--- src/rtl/ram_byte_streamer_pkg.sv ---
// Shared constants and FSM state type for the RAM byte streamer.
package ram_stream_pkg;

  localparam int ADDR_W         = 19;
  localparam int DATA_W         = 16;
  localparam int BYTES_PER_WORD = 2;

  typedef enum logic [1:0] {
    IDLE,
    RUN,
    DRAIN,
    DONE
  } state_t;

endpackage

--- src/rtl/ram_byte_streamer_if.sv ---
// Control, RAM port B and byte-stream signals of the RAM byte streamer.
// The master modport is the streamer itself; slave is its environment.
interface ram_byte_streamer_if;
  import ram_stream_pkg::*;

  logic              start;
  logic [ADDR_W-1:0] base_addr;
  logic [ADDR_W-1:0] word_count;
  logic              busy;
  logic              done;
  logic [ADDR_W-1:0] ram_address;
  logic [DATA_W-1:0] ram_q;
  logic [7:0]        out_byte;
  logic              out_valid;
  logic              out_ready;

  modport master (
    input  start, base_addr, word_count, ram_q, out_ready,
    output busy, done, ram_address, out_byte, out_valid
  );

  modport slave (
    output start, base_addr, word_count, ram_q, out_ready,
    input  busy, done, ram_address, out_byte, out_valid
  );

endinterface

--- src/rtl/ram_byte_streamer_fifo.sv ---
// Small show-ahead synchronous FIFO holding RAM words between the read
// latency pipe and the byte serialiser. Head data is visible while not empty.
module ram_word_fifo #(
  parameter  int WIDTH = 16,
  parameter  int DEPTH = 4,
  localparam int PTR_W = $clog2(DEPTH),
  localparam int CNT_W = $clog2(DEPTH) + 1
) (
  input  logic             clk,
  input  logic             rst_n,
  input  logic             i_push,
  input  logic [WIDTH-1:0] i_data,
  input  logic             i_pop,
  output logic [WIDTH-1:0] o_data,
  output logic             o_full,
  output logic             o_empty,
  output logic [CNT_W-1:0] o_count
);

  logic [WIDTH-1:0] r_mem [DEPTH];
  logic [PTR_W-1:0] r_wr_ptr;
  logic [PTR_W-1:0] r_rd_ptr;
  logic [CNT_W-1:0] r_count;

  // Storage array; contents need no reset because occupancy gates every read.
  always_ff @(posedge clk) begin
    if (i_push) begin
      r_mem[r_wr_ptr] <= i_data;
    end
  end

  // Pointers and occupancy; pointers wrap naturally because DEPTH is a power of two.
  always_ff @(posedge clk or negedge rst_n) begin
    if (!rst_n) begin
      r_wr_ptr <= '0;
      r_rd_ptr <= '0;
      r_count  <= '0;
    end else begin
      if (i_push) begin
        r_wr_ptr <= r_wr_ptr + PTR_W'(1);
      end
      if (i_pop) begin
        r_rd_ptr <= r_rd_ptr + PTR_W'(1);
      end
      case ({i_push, i_pop})
        2'b10:   r_count <= r_count + CNT_W'(1);
        2'b01:   r_count <= r_count - CNT_W'(1);
        default: r_count <= r_count;
      endcase
    end
  end

  assign o_data  = r_mem[r_rd_ptr];
  assign o_full  = (r_count == CNT_W'(DEPTH));
  assign o_empty = (r_count == '0);
  assign o_count = r_count;

  // The issue credit rule upstream must make overflow and underflow impossible.
  a_no_overflow : assert property (@(posedge clk) disable iff (!rst_n) !(i_push && o_full));
  a_no_underflow : assert property (@(posedge clk) disable iff (!rst_n) !(i_pop && o_empty));

endmodule

--- src/rtl/ram_byte_streamer.sv ---
// Reads a contiguous range of RAM words through port B and streams them out
// as bytes, low byte first. Reads are issued only while the words already in
// flight plus those buffered fit in the FIFO, so back-pressure never loses data.
module ram_byte_streamer
  import ram_stream_pkg::*;
#(
  parameter int RD_LAT     = 2,
  parameter int FIFO_DEPTH = 4
) (
  input  logic                clk,
  input  logic                rst_n,
  ram_byte_streamer_if.master bus
);

  // A token spends one cycle with its address on ram_address and then RD_LAT
  // cycles of RAM latency; it leaves the pipe in the cycle ram_q holds its word.
  localparam int PIPE_D = RD_LAT + 1;
  localparam int CNT_W  = $clog2(FIFO_DEPTH) + 1;
  localparam int INF_W  = $clog2(PIPE_D + FIFO_DEPTH + 1);
  localparam int BYTE_W = DATA_W / BYTES_PER_WORD;

  state_t            r_state;
  state_t            w_state_next;
  logic [ADDR_W-1:0] r_base;
  logic [ADDR_W-1:0] r_count;
  logic [ADDR_W-1:0] r_issued;
  logic [ADDR_W-1:0] r_ram_address;
  logic [PIPE_D-1:0] r_pipe;
  logic [DATA_W-1:0] r_out_word;
  logic              r_out_hi;
  logic              r_out_valid;

  logic              w_issue;
  logic              w_last_issue;
  logic              w_push;
  logic              w_pop;
  logic              w_fire;
  logic              w_fifo_full;
  logic              w_fifo_empty;
  logic [CNT_W-1:0]  w_fifo_count;
  logic [DATA_W-1:0] w_fifo_data;
  logic [INF_W-1:0]  w_pipe_cnt;
  logic [INF_W-1:0]  w_inflight;
  logic              w_drained;

  ram_word_fifo #(
    .WIDTH (DATA_W),
    .DEPTH (FIFO_DEPTH)
  ) u_fifo (
    .clk     (clk),
    .rst_n   (rst_n),
    .i_push  (w_push),
    .i_data  (bus.ram_q),
    .i_pop   (w_pop),
    .o_data  (w_fifo_data),
    .o_full  (w_fifo_full),
    .o_empty (w_fifo_empty),
    .o_count (w_fifo_count)
  );

  // Count tokens in the latency pipe; together with FIFO occupancy this is the credit in use.
  always_comb begin
    w_pipe_cnt = '0;
    for (int i = 0; i < PIPE_D; i++) begin
      w_pipe_cnt = w_pipe_cnt + INF_W'(r_pipe[i]);
    end
  end

  assign w_inflight   = w_pipe_cnt + INF_W'(w_fifo_count);
  assign w_issue      = (r_state == RUN) && (r_issued != r_count) &&
                        (w_inflight < INF_W'(FIFO_DEPTH));
  assign w_last_issue = w_issue && ((r_issued + ADDR_W'(1)) == r_count);
  assign w_push       = r_pipe[PIPE_D-1];
  assign w_fire       = r_out_valid && bus.out_ready;
  assign w_pop        = !w_fifo_empty && (!r_out_valid || (w_fire && r_out_hi));
  assign w_drained    = (r_pipe == '0) && w_fifo_empty && !r_out_valid;

  // State register.
  always_ff @(posedge clk or negedge rst_n) begin
    if (!rst_n) begin
      r_state <= IDLE;
    end else begin
      r_state <= w_state_next;
    end
  end

  // Next-state logic; start is only honoured in IDLE, so no request is queued.
  always_comb begin
    w_state_next = r_state;
    case (r_state)
      IDLE: begin
        if (bus.start) begin
          w_state_next = (bus.word_count == '0) ? DONE : RUN;
        end
      end
      RUN: begin
        if (w_last_issue) begin
          w_state_next = DRAIN;
        end
      end
      DRAIN: begin
        if (w_drained) begin
          w_state_next = DONE;
        end
      end
      DONE: begin
        w_state_next = IDLE;
      end
      default: begin
        w_state_next = IDLE;
      end
    endcase
  end

  // Status outputs decoded from the current state.
  always_comb begin
    bus.busy = (r_state == RUN) || (r_state == DRAIN);
    bus.done = (r_state == DONE);
  end

  // Transfer capture, read issue and latency pipe; ram_address holds when idle.
  always_ff @(posedge clk or negedge rst_n) begin
    if (!rst_n) begin
      r_base        <= '0;
      r_count       <= '0;
      r_issued      <= '0;
      r_ram_address <= '0;
      r_pipe        <= '0;
    end else begin
      r_pipe <= {r_pipe[PIPE_D-2:0], w_issue};
      if ((r_state == IDLE) && bus.start) begin
        r_base   <= bus.base_addr;
        r_count  <= bus.word_count;
        r_issued <= '0;
      end else if (w_issue) begin
        r_ram_address <= r_base + r_issued;
        r_issued      <= r_issued + ADDR_W'(1);
      end
    end
  end

  // Byte serialiser: load a word, send its low byte then its high byte, and
  // load the next word on the same edge the high byte goes so bytes flow every cycle.
  always_ff @(posedge clk or negedge rst_n) begin
    if (!rst_n) begin
      r_out_word  <= '0;
      r_out_hi    <= 1'b0;
      r_out_valid <= 1'b0;
    end else if (w_pop) begin
      r_out_word  <= w_fifo_data;
      r_out_hi    <= 1'b0;
      r_out_valid <= 1'b1;
    end else if (w_fire) begin
      if (!r_out_hi) begin
        r_out_hi <= 1'b1;
      end else begin
        r_out_hi    <= 1'b0;
        r_out_valid <= 1'b0;
      end
    end
  end

  assign bus.ram_address = r_ram_address;
  assign bus.out_valid   = r_out_valid;
  assign bus.out_byte    = r_out_hi ? r_out_word[DATA_W-1:BYTE_W] : r_out_word[BYTE_W-1:0];

endmodule

--- src/flat_wrapper.sv ---
// flat-port wrapper written by rule: the top's interface ports become plain ports
module ram_byte_streamer_flat import ram_stream_pkg::*;
#(
  parameter int RD_LAT     = 2,
  parameter int FIFO_DEPTH = 4
)
  (clk, rst_n, bus_start, bus_base_addr, bus_word_count, bus_ram_q, bus_out_ready, bus_busy, bus_done, bus_ram_address, bus_out_byte, bus_out_valid);
  ram_byte_streamer_if bus_i ();
  input  logic clk;
  input  logic rst_n;
  input wire logic [$bits(bus_i.start)-1:0] bus_start;
  input wire logic [$bits(bus_i.base_addr)-1:0] bus_base_addr;
  input wire logic [$bits(bus_i.word_count)-1:0] bus_word_count;
  input wire logic [$bits(bus_i.ram_q)-1:0] bus_ram_q;
  input wire logic [$bits(bus_i.out_ready)-1:0] bus_out_ready;
  output wire logic [$bits(bus_i.busy)-1:0] bus_busy;
  output wire logic [$bits(bus_i.done)-1:0] bus_done;
  output wire logic [$bits(bus_i.ram_address)-1:0] bus_ram_address;
  output wire logic [$bits(bus_i.out_byte)-1:0] bus_out_byte;
  output wire logic [$bits(bus_i.out_valid)-1:0] bus_out_valid;
  assign bus_i.start = bus_start;
  assign bus_i.base_addr = bus_base_addr;
  assign bus_i.word_count = bus_word_count;
  assign bus_i.ram_q = bus_ram_q;
  assign bus_i.out_ready = bus_out_ready;
  assign bus_busy = bus_i.busy;
  assign bus_done = bus_i.done;
  assign bus_ram_address = bus_i.ram_address;
  assign bus_out_byte = bus_i.out_byte;
  assign bus_out_valid = bus_i.out_valid;
  ram_byte_streamer #(.RD_LAT(RD_LAT), .FIFO_DEPTH(FIFO_DEPTH)) u_core (.clk(clk), .rst_n(rst_n), .bus(bus_i));
endmodule
--- config.mk ---
export PLATFORM = ihp-sg13g2
export DESIGN_NAME = ram_byte_streamer_flat
export DESIGN_NICKNAME = d
export VERILOG_FILES = /design/src/rtl/ram_byte_streamer_pkg.sv /design/src/rtl/ram_byte_streamer_if.sv /design/src/rtl/ram_byte_streamer_fifo.sv /design/src/rtl/ram_byte_streamer.sv /design/src/flat_wrapper.sv
export SDC_FILE = /design/constraint.sdc
export NUM_CORES = 1
export LEC_CHECK = 0
export ABC_AREA = 1
export BUFFER_PORTS_ARGS = -buffer_cell sg13g2_buf_2
export CAP_MARGIN = 20
export CORE_ASPECT_RATIO = 1.4
export CORE_MARGIN = 20
export CORE_UTILIZATION = 40
export CTS_CLUSTER_SIZE = 4
export DETAILED_ROUTE_END_ITERATION = 8
export PLACE_DENSITY_LB_ADDON = 0.12
export SLEW_MARGIN = 40
export SYNTH_ARGS = -nofsm -noshare
export SYNTH_HDL_FRONTEND = slang
export SYNTH_SLANG_ARGS = --single-unit
--- constraint.sdc ---
create_clock -name clk -period 2.33 [get_ports clk]
set_input_delay 0 -clock clk [delete_from_list [all_inputs] [get_ports clk]]
set_output_delay 0 -clock clk [all_outputs]
set_load 0.01 [all_outputs]
==> results of run 1 <==
==> cells by family (layout without fill, tap and decap cells) <==
group | count (synthesis) | in the layout | share of synthesized area, %
AND/OR/NAND/NOR | 379 | 379 | 19.4
AO/OA/AOI/OAI | 227 | 227 | 13.2
buffers and inverters | 177 | 419 | 7.14
flip-flops | 170 | 170 | 53.2
XOR/XNOR | 39 | 39 | 3.61
multiplexers | 29 | 29 | 3.36
other | 1 | 64 | 0.0463
==> registers in the layout, indices dropped and copies added (netlist names) <==
register	cells
u_core.bus.ram_address	19
u_core.r_issued	19
u_core.r_out_word	16
u_core.r_count	19
u_core.u_fifo.r_mem	64
u_core.u_fifo.r_wr_ptr	2
u_core.bus.out_valid	1
u_core.r_pipe	3
u_core.r_out_hi	1
u_core.u_fifo.r_rd_ptr	2
u_core.r_state	2
u_core.u_fifo.o_count	3
u_core.r_base	19
==> metal layers <==
layer / vias up / part of all wire (%) / GRT usage [%] / routed length (µm)
Metal4: 0 / 2.6 / 0.153 / 782
Metal5: - / 0 / 0 / 0
Metal2: 3144 / 60 / 19.6 / 17900
Metal1: 3984 / - / - / -
Metal3: 100 / 38 / 9.78 / 11300
==> synthesized netlist by cell type (all sizes together) (7+ instances only) <==
master / count / area share [%]
nand2: 208 / 9.8
xnor2: 26 / 2.4
a21oi: 58 / 3.4
nand2b: 28 / 1.7
nand4: 11 / 0.76
nor4: 7 / 0.49
mux2: 29 / 3.4
nor3: 18 / 1.1
o21ai: 164 / 9.5
buf: 50 / 2.7
xor2: 13 / 1.2
nor2: 68 / 3.3
nor2b: 7 / 0.41
nand3: 26 / 1.5
inv: 127 / 4.5
dfrbpq: 170 / 53
==> power groups by stage <==
stage | clock network (µW) | logic [µW] | registers [µW]
final | 3010 | 3170 | 5780
after global routing | 3200 | 3630 | 5870
after CTS | 3070 | 3190 | 5800
after detailed placement | 0 | 3110 | 5820
after global placement | 0 | 3100 | 5810
after floorplan | 0 | 2210 | 5720
==> final timing paths <==
| check | endpoint | slack (ns) |
|---|---|---|
| worst max-delay path | u_core.r_state[1]$_DFFE_PN0P_ | 0.14 |
| worst min-delay path | u_core.r_base[13]$_DFFE_PN0P_ | 0.17 |
| worst max register to register | u_core.r_state[1]$_DFFE_PN0P_ | 0.14 |
| worst min register to register | u_core.r_pipe[1]$_DFF_PN0_ | 0.24 |
| max in group asynchronous | u_core.r_base[18]$_DFFE_PN0P_ | 1.37 |
| min in group asynchronous | u_core.r_issued[0]$_DFFE_PN0P_ | 0.26 |
==> what timing repair did <==
| action | in CTS | in global routing |
|---|---|---|
| setup buffers | 0 | 8 |
| hold buffers | 57 | 0 |
| setup endpoints to repair | 0 | 5 |
| resized for setup | 0 | 7 |
| hold endpoints to repair | 111 | 0 |
==> layout make-up <==
class                   instances  area, µm²  share of cell area, %
clock buffers                  49       1500                   7.65
clock inverters                10       54.4                  0.277
inverters                     127        700                   3.56
multi-input cells             674       6230                   31.7
flip-flops and latches        170       8330                   42.4
tie cells                      64        464                   2.36
repair buffers                233       2380                   12.1
==> critical path: cells and delay by family (launching register included) <==
kind,cells,cell delay (ns)
and+or+nand+nor,18,1.51
buffers and inverters,4,0.25
DFF,1,0.21
xor gates and xnor gates,1,0.09
==> stage by stage <==
step	util, %	setup TNS, ns
after CTS	50.8	0
after detailed placement	44.4	0
after global routing	51.1	-0.00606
after global placement	44.4	0
final	51.1	0
after floorplan	-	0
==> results.cfg, run 1 <==
[die]
core_um2 = 38500
num_io_pins = 88
die_y_um = 274
initial_core_util_pct = 40.7
fp.dieW_um = 207
nWellTaps = 0
rows = 61
die_area_um2 = 56800

[timing]
hold_viol = 0
finClkSkew_ns = 0.00762
slew_viol_final = 0
whs_ns = 0.171
slew_headroom_pct = 80.4
min_period_over_period_pct = 93.8
drv_fanout = 1
fmax_mhz = 458
finalSetupViolCount = 0
worst_slack_ns = 0.145
worst_pin_slew_ns = 0.490
period_needed_ns = 2.19

[power]
p_per_area_nw_per_um2 = 608
power.share.sequential_pct = 48.3
ir_drop_mv = 6.53
leakage_uw = 1.30
p_comb_share_pct = 26.5
clock_power_share_pct = 25.2
intPower_uw = 8680
power_uw = 12000
switchingPower_uw = 3280
swShare_pct = 27.4

[route]
postRouteAntennaNets = 0
dr.pass1.iters = 4
post-route-drc-count = 0
viasPerCell = 5.45
totalWireLength_um = 29900
drtIter0Drc = 243
post_drt_wl_per_cell_um = 22.6
vias = 7228

[run_status]
status = finished with violations
violations = max-fanout violations

[clocking]
numCtsBuffers = 49
clk_latency_ns = 0.37
cts_tree = done
h-tree-depth = 5
cts_root_buf = buf_8
cts_buffer_depth = 3
clock_sinks = 170
clk_pin_slew_worst_paths_ns = 0.03

[placed_design]
dpl.hpwl_um = 23000
placed_area_um2 = 17100
place_congestion = 0.490
place_inst = 1203
io_buffers = 87
pre_cts_ws_ns = 0.0625

[final_layout]
final_cell_mix = 199 x nand2_1, 167 x dfrbpq_1, 164 x o21ai_1
drive_above_1_share_pct = 12.5
area_growth_pct = 25.6
fin_cells = 1327
antenna_cells = 0
mostFrequentLayoutCell = nand2_1
final_nets = 1377
nFillCells = 2227
design_area_um2 = 19700

[worst_setup_path]
cp-end-kind = flip-flop
path_class = reg2reg
timing.rr.start = u_core.r_issued[0]$_DFFE_PN0P_
cp_slowest_cell = dfrbpq_2
startpoint_type = flip-flop
arrival_ns = 2.44
crit_path_cell_trace = nand2_2 > inv_4 > nand2_2 > nor2_2 > inv_2 > nor2_2 > inv_2 > nor2_2 > nand4_1 > buf_2 > nor2_2 > nand2_2 > nor3_2 > nand2_2 > nor2_2 > nand2_2 > nor2_2 > nand2_1 > xor2_1 > nand4_1 > nand2b_2 > nand3_1 > nand2b_1
rr_worst_depth = 23
worstPathRequired_ns = 2.59
cp-startpoint = u_core.r_issued[0]$_DFFE_PN0P_
cpPeakStageDelay_ns = 0.21
path_common_cell = nor2_2
cp_max_fo = 4

[global_route]
grt_pass1_vias = 7257
track_usage_pct = 7.14
grt_overflow = 0
grt_max_degree = 17
grt_pass1_wl_um = 46900
antenna_found_initial = 0

[logic_synthesis]
ys_types = 30
synthFlopType = dfrbpq_1
syn-instance-count = 1022
synth.yosys.seq_area_share_pct = 53.2
ys_ff_latch = 170
yosysWarnings = 1
syn_avg_cell_area_um2 = 15.3
synth_area_um2 = 15700

[hold_path]
hp-start = bus_base_addr[13]
worstHoldPathCells = 4
hold_class = in2reg

[run]
cap_violations = 0
No activity file was read; power rests on OpenSTA's default activity.
==> inputs of run 2 (changes only) <==
--- a/config.mk
+++ b/config.mk
@@ -17,4 +17,5 @@
 export SLEW_MARGIN = 40
 export SYNTH_ARGS = -nofsm -noshare
 export SYNTH_HDL_FRONTEND = slang
+export SYNTH_HIERARCHICAL = 1
 export SYNTH_SLANG_ARGS = --single-unit
==> results.cfg, run 2 <==
[run_status]
status = finished with violations
violations = max-fanout violations

[logic_synthesis]
synth_area_um2 = 15700
syn-instance-count = 995
yosysWarnings = 5
syn_avg_cell_area_um2 = 15.7

[clocking]
clk_latency_ns = 0.37
cts_tree = done
cts_root_buf = buf_8
cts_buffer_depth = 3
h-tree-depth = 5
clock_sinks = 170
numCtsBuffers = 49
clk_pin_slew_worst_paths_ns = 0.03

[power]
clock_power_share_pct = 23.9
switchingPower_uw = 3390
power.share.sequential_pct = 49.9
p_per_area_nw_per_um2 = 643
intPower_uw = 9240
ir_drop_mv = 10.2
swShare_pct = 26.8
leakage_uw = 1.30
p_comb_share_pct = 26.2
power_uw = 12600

[worst_setup_path]
cpPeakStageDelay_ns = 0.22
cp_max_fo = 6
path_common_cell = nand2_2
cp-end-kind = flip-flop
path_class = reg2reg
arrival_ns = 2.41
crit_path_cell_trace = nand2_2 > nor2b_2 > nand2_2 > nor2_2 > nand2_2 > nor2_2 > nand2_2 > nor2_2 > nand2_2 > nor2_2 > nand2_2 > nor2_2 > nand2_2 > nor3_2 > inv_2 > nor3_2 > inv_2 > a21oi_2 > nand3_1 > nand2_2 > nand3b_1 > nand2_1
critPathBufInv = 2
startpoint_type = flip-flop
critPathTopFamily = simple AND/OR/NAND/NOR gates
cp_slowest_cell = nor3_2
worstPathRequired_ns = 2.58

[final_layout]
largest_reg_flops = 64
top_register = u_core/u_fifo/r_mem
area_growth_pct = 25.5
nFillCells = 2224
drive_above_1_share_pct = 12.9
mostFrequentLayoutCell = nand2_1
final_nets = 1363
final_cell_mix = 222 x nand2_1, 167 x dfrbpq_1, 107 x inv_1
antenna_cells = 0

[placed_design]
dpl.hpwl_um = 24100
io_buffers = 87
place_congestion = 0.487

[route]
viasPerCell = 5.51
drtIter0Drc = 324
postRouteAntennaNets = 0
totalWireLength_um = 31100
vias = 7230
post_drt_wl_per_cell_um = 23.7
post-route-drc-count = 0
dr.pass1.iters = 4

[global_route]
grt_pass1_wl_um = 47900
track_usage_pct = 7.35
antenna_found_initial = 0
grt_max_degree = 17
grt_pass1_vias = 7242
grt_overflow = 0

[die]
die_area_um2 = 56800
fp.dieW_um = 207
die_y_um = 274
nWellTaps = 0
rows = 61
num_io_pins = 88
core_um2 = 38500
initial_core_util_pct = 40.6

[run]
cap_violations = 0

[timing]
finClkSkew_ns = 0.00578
slew_viol_final = 0
hold_viol = 0
tns_ns = 0
min_period_over_period_pct = 92.7
fmax_mhz = 463
worst_pin_slew_ns = 0.402
drv_fanout = 1
finalSetupViolCount = 0
slew_headroom_pct = 84.0
period_needed_ns = 2.16
rsz0062_at_grt = true

[hold_path]
hold_class = in2reg
## run 2: cell count changes in the layout (fill, tap and decap cells not counted), sizes merged, moves of 5 or more
cell	change
o21ai	-58
inv	-25
nand2	+25
a21oi	+21
a22oi	+14
buf	+11
nand2b	-5
xor2	+5
## run 2: layout make-up
cell class                      count  area, µm²  area share [%]
Multi-Input combinational cell    674       6280            32.0
Clock inverter                     10       54.4           0.277
Inverter                          102        564            2.87
Tie cell                           64        464            2.36
Clock buffer                       49       1500            7.65
Sequential cell                   170       8330            42.4
Timing Repair Buffer              244       2450            12.5
## run 2: worst min-delay path, delay by kind of cell
kind	cells	cell delay (ns)
buf+inv	2	0.41
mux	1	0.08
## run 2: power by group through the flow
| stage | combinational, µW | clock (µW) | sequential, µW |
|---|---|---|---|
| finish | 3300 | 3020 | 6310 |
| global route | 3760 | 3200 | 6420 |
| CTS | 3320 | 3070 | 6330 |
| global placement | 3220 | 0 | 6350 |
| detailed placement | 3240 | 0 | 6350 |
| floorplan | 2330 | 0 | 6190 |
## run 2: path summary, 6_finish.rpt
check	slack (ns)	endpoint	cells past startpoint	start
setup / recovery	0.17	u_core/r_state[1]$_DFFE_PN0P_	22	u_core/r_issued[0]$_DFFE_PN0P_
hold / removal	0.18	u_core/r_base[0]$_DFFE_PN0P_	3	bus_base_addr[0]
setup reg to reg	0.17	u_core/r_state[1]$_DFFE_PN0P_	22	u_core/r_issued[0]$_DFFE_PN0P_
hold reg to reg	0.23	u_core/r_pipe[1]$_DFF_PN0_	0	u_core/r_pipe[0]$_DFF_PN0_
max in group asynchronous	1.39	u_core/r_base[0]$_DFFE_PN0P_	5	rst_n
min in group asynchronous	0.22	u_core/bus.ram_address[13]$_DFFE_PN0P_	2	rst_n
## run 2: stage by stage
stage / hold WS [ns] / area, µm² / setup slack [ns] / instances / utilization, %
3_5_place_dp: 0.176 / 17000 / 0.0614 / 1181 / 44.2
5_1_grt: 0.153 / 19700 / -0.0189 / 1313 / 51.0
4_1_cts: 0.148 / 19500 / 0.0421 / 1297 / 50.6
6_report: 0.180 / 19700 / 0.170 / 1313 / 51.0
2_1_floorplan: 0.0970 / 16100 / 0.279 / 1058 / -
3_3_place_gp: 0.178 / 17000 / 0.117 / 1181 / 44.2
## run 2: what timing repair did
action / 4_1_cts / 5_1_grt
gates resized for setup: 0 / 7
hold buffers: 57 / 0
setup buffers: 0 / 16
hold endpoints to repair: 108 / 0
setup endpoints to repair: 0 / 7
## run 2: metal layers
| layer | up-vias | wire (µm) | track usage [%] |
|---|---|---|---|
| Metal5 | - | 0 | 0 |
| Metal4 | 0 | 741 | 0 |
| Metal3 | 98 | 11900 | 10.2 |
| Metal2 | 3188 | 18400 | 20.2 |
| Metal1 | 3944 | - | - |
==> inputs of run 3 (changes only) <==
--- a/config.mk
+++ b/config.mk
@@ -10,10 +10,12 @@
 export CAP_MARGIN = 20
 export CORE_ASPECT_RATIO = 1.4
 export CORE_MARGIN = 20
-export CORE_UTILIZATION = 40
+export CORE_UTILIZATION = 33
+export CTS_BUF_LIST = sg13g2_buf_8
 export CTS_CLUSTER_SIZE = 4
 export DETAILED_ROUTE_END_ITERATION = 8
 export PLACE_DENSITY_LB_ADDON = 0.12
+export RECOVER_POWER = 50
 export SLEW_MARGIN = 40
 export SYNTH_ARGS = -nofsm -noshare
 export SYNTH_HDL_FRONTEND = slang
==> results.cfg, run 3 (synthesis gave the netlist of run 2 again) <==
[run_status]
status = finished with violations
violations = max-fanout violations

[die]
die_area_um2 = 66700
fp.dieW_um = 224
nWellTaps = 0
initial_core_util_pct = 33.6
die_y_um = 298
rows = 67
num_io_pins = 88
core_um2 = 46600

[timing]
period_needed_ns = 2.22
finClkSkew_ns = 0.00706
hold_viol = 0
drv_fanout = 1
slew_headroom_pct = 81.8
min_period_over_period_pct = 95.2
whs_ns = 0.224
tns_ns = 0
worst_pin_slew_ns = 0.457
slew_viol_final = 0
rsz0062_at_grt = true
finalSetupViolCount = 0
fmax_mhz = 451

[worst_setup_path]
cp-startpoint = u_core/r_issued[1]$_DFFE_PN0P_
path_class = reg2reg
cp_max_fo = 5
arrival_ns = 2.41
rr_endpoint = u_core/r_state[1]$_DFFE_PN0P_
worstPathRequired_ns = 2.52
cp-endpoint = u_core/r_state[1]$_DFFE_PN0P_
r2r_slack_ns = 0.11
rr_worst_depth = 22
cp-end-kind = flip-flop
timing.rr.start = u_core/r_issued[1]$_DFFE_PN0P_
startpoint_type = flip-flop

[clocking]
numCtsBuffers = 49
cts_tree = done
clk_latency_ns = 0.31
clock_sinks = 170
cts_root_buf = buf_8
cts_buffer_depth = 3
clk_pin_slew_worst_paths_ns = 0.03
h-tree-depth = 5

[final_layout]
mostFrequentLayoutCell = nand2_1
nFillCells = 2989
top_register = u_core/u_fifo/r_mem
final_nets = 1359
largest_reg_flops = 64
area_growth_pct = 22.7
fin_cells = 1309
drive_above_1_share_pct = 10.6
multiInputGateArea_um2 = 6260
antenna_cells = 0
regArea_um2 = 8330
final_cell_mix = 222 x nand2_1, 170 x dfrbpq_1, 118 x buf_1

[global_route]
grt_overflow = 0
grt_pass1_wl_um = 49500
track_usage_pct = 6.54
grt_pass1_vias = 7256
antenna_found_initial = 0
grt_max_degree = 17

[power]
ir_drop_mv = 9.38
leakage_uw = 1.80
power_uw = 12000
p_per_area_nw_per_um2 = 624

[placed_design]
place_congestion = 0.511
place_inst = 1177
dpl.hpwl_um = 25400
io_buffers = 87

[route]
post-route-drc-count = 0
viasPerCell = 5.51
post_drt_wl_per_cell_um = 24.8
routed-wl-metal3_um = 12400
vias = 7211
postRouteAntennaNets = 0
dr_wl_metal4_um = 861
topRoutingLayerUsed = Metal4
totalWireLength_um = 32500
dr.pass1.iters = 4
metal2_length_um = 19200
drtIter0Drc = 318

[run]
cap_violations = 0

[hold_path]
hold_class = reg2reg
run 3: critical path, cell delays in order (launching register included):
cell	delay (ns)
dfrbpq_1	0.19
nand2_2	0.07
nor2b_2	0.09
nand2_2	0.10
nor2_2	0.11
nand2_2	0.08
nor2_2	0.10
nand2_2	0.09
nor2_2	0.09
nand2_2	0.07
nor2_2	0.10
nand2_2	0.08
nor2_2	0.08
nand2_2	0.08
nor3_2	0.21
inv_2	0.07
nor3_2	0.08
inv_2	0.04
a21oi_1	0.07
nand3_1	0.11
nand2_2	0.05
nand3b_1	0.08
nand2_1	0.04
run 3: where the power goes:
group | internal [µW] | switching [µW] | total, µW
Sequential | 5780 | 518 | 6300
Combinational | 1370 | 1900 | 3270
Clock | 1550 | 873 | 2430
Total | 8700 | 3290 | 12000
run 3: worst min-delay path by stage:
stage,from,to,slack (ns),depth (start not counted)
final,u_core/r_pipe[0]$_DFF_PN0_,u_core/r_pipe[1]$_DFF_PN0_,0.22,0
after global routing,bus_base_addr[17],u_core/r_base[17]$_DFFE_PN0P_,0.22,4
after CTS,bus_base_addr[17],u_core/r_base[17]$_DFFE_PN0P_,0.22,4
after detailed placement,bus_base_addr[9],u_core/r_base[9]$_DFFE_PN0P_,0.18,3
after global placement,bus_base_addr[17],u_core/r_base[17]$_DFFE_PN0P_,0.17,3
after floorplan,rst_n,u_core/bus.out_valid$_DFFE_PN0P_,0.1,0
run 3: repair_timing:
action                                 in CTS  in global routing
hold buffers                               57                  0
endpoints found under the hold margin     109                  0
setup endpoints to repair                   0                  8
setup buffers                               0                 16
gates resized for setup                     0                  6
run 3: layout make-up:
| class | instances | area share, % |
|---|---|---|
| Timing Repair Buffer | 240 | 12.4 |
| Clock inverter | 10 | 0.283 |
| Clock buffer | 49 | 6.02 |
| Inverter | 102 | 2.93 |
| Multi-Input combinational cell | 674 | 32.6 |
| Sequential cell | 170 | 43.4 |
| Tie cell | 64 | 2.42 |
run 3: per-layer routing:
metal	up-vias	global-route usage, %
Metal5	-	0
Metal4	0	0.388
Metal3	95	9.01
Metal2	3188	17.8
Metal1	3928	-
run 3: stage by stage:
| stage | utilization [%] | cell area (µm²) | setup slack, ns |
|---|---|---|---|
| after global placement | 36.5 | 17000 | 0.121 |
| after global routing | 41.2 | 19200 | -0.0462 |
| after CTS | 41.1 | 19100 | 0.0494 |
| final | 41.2 | 19200 | 0.111 |
| after floorplan | - | 16100 | 0.279 |
| after detailed placement | 36.5 | 17000 | 0.0582 |
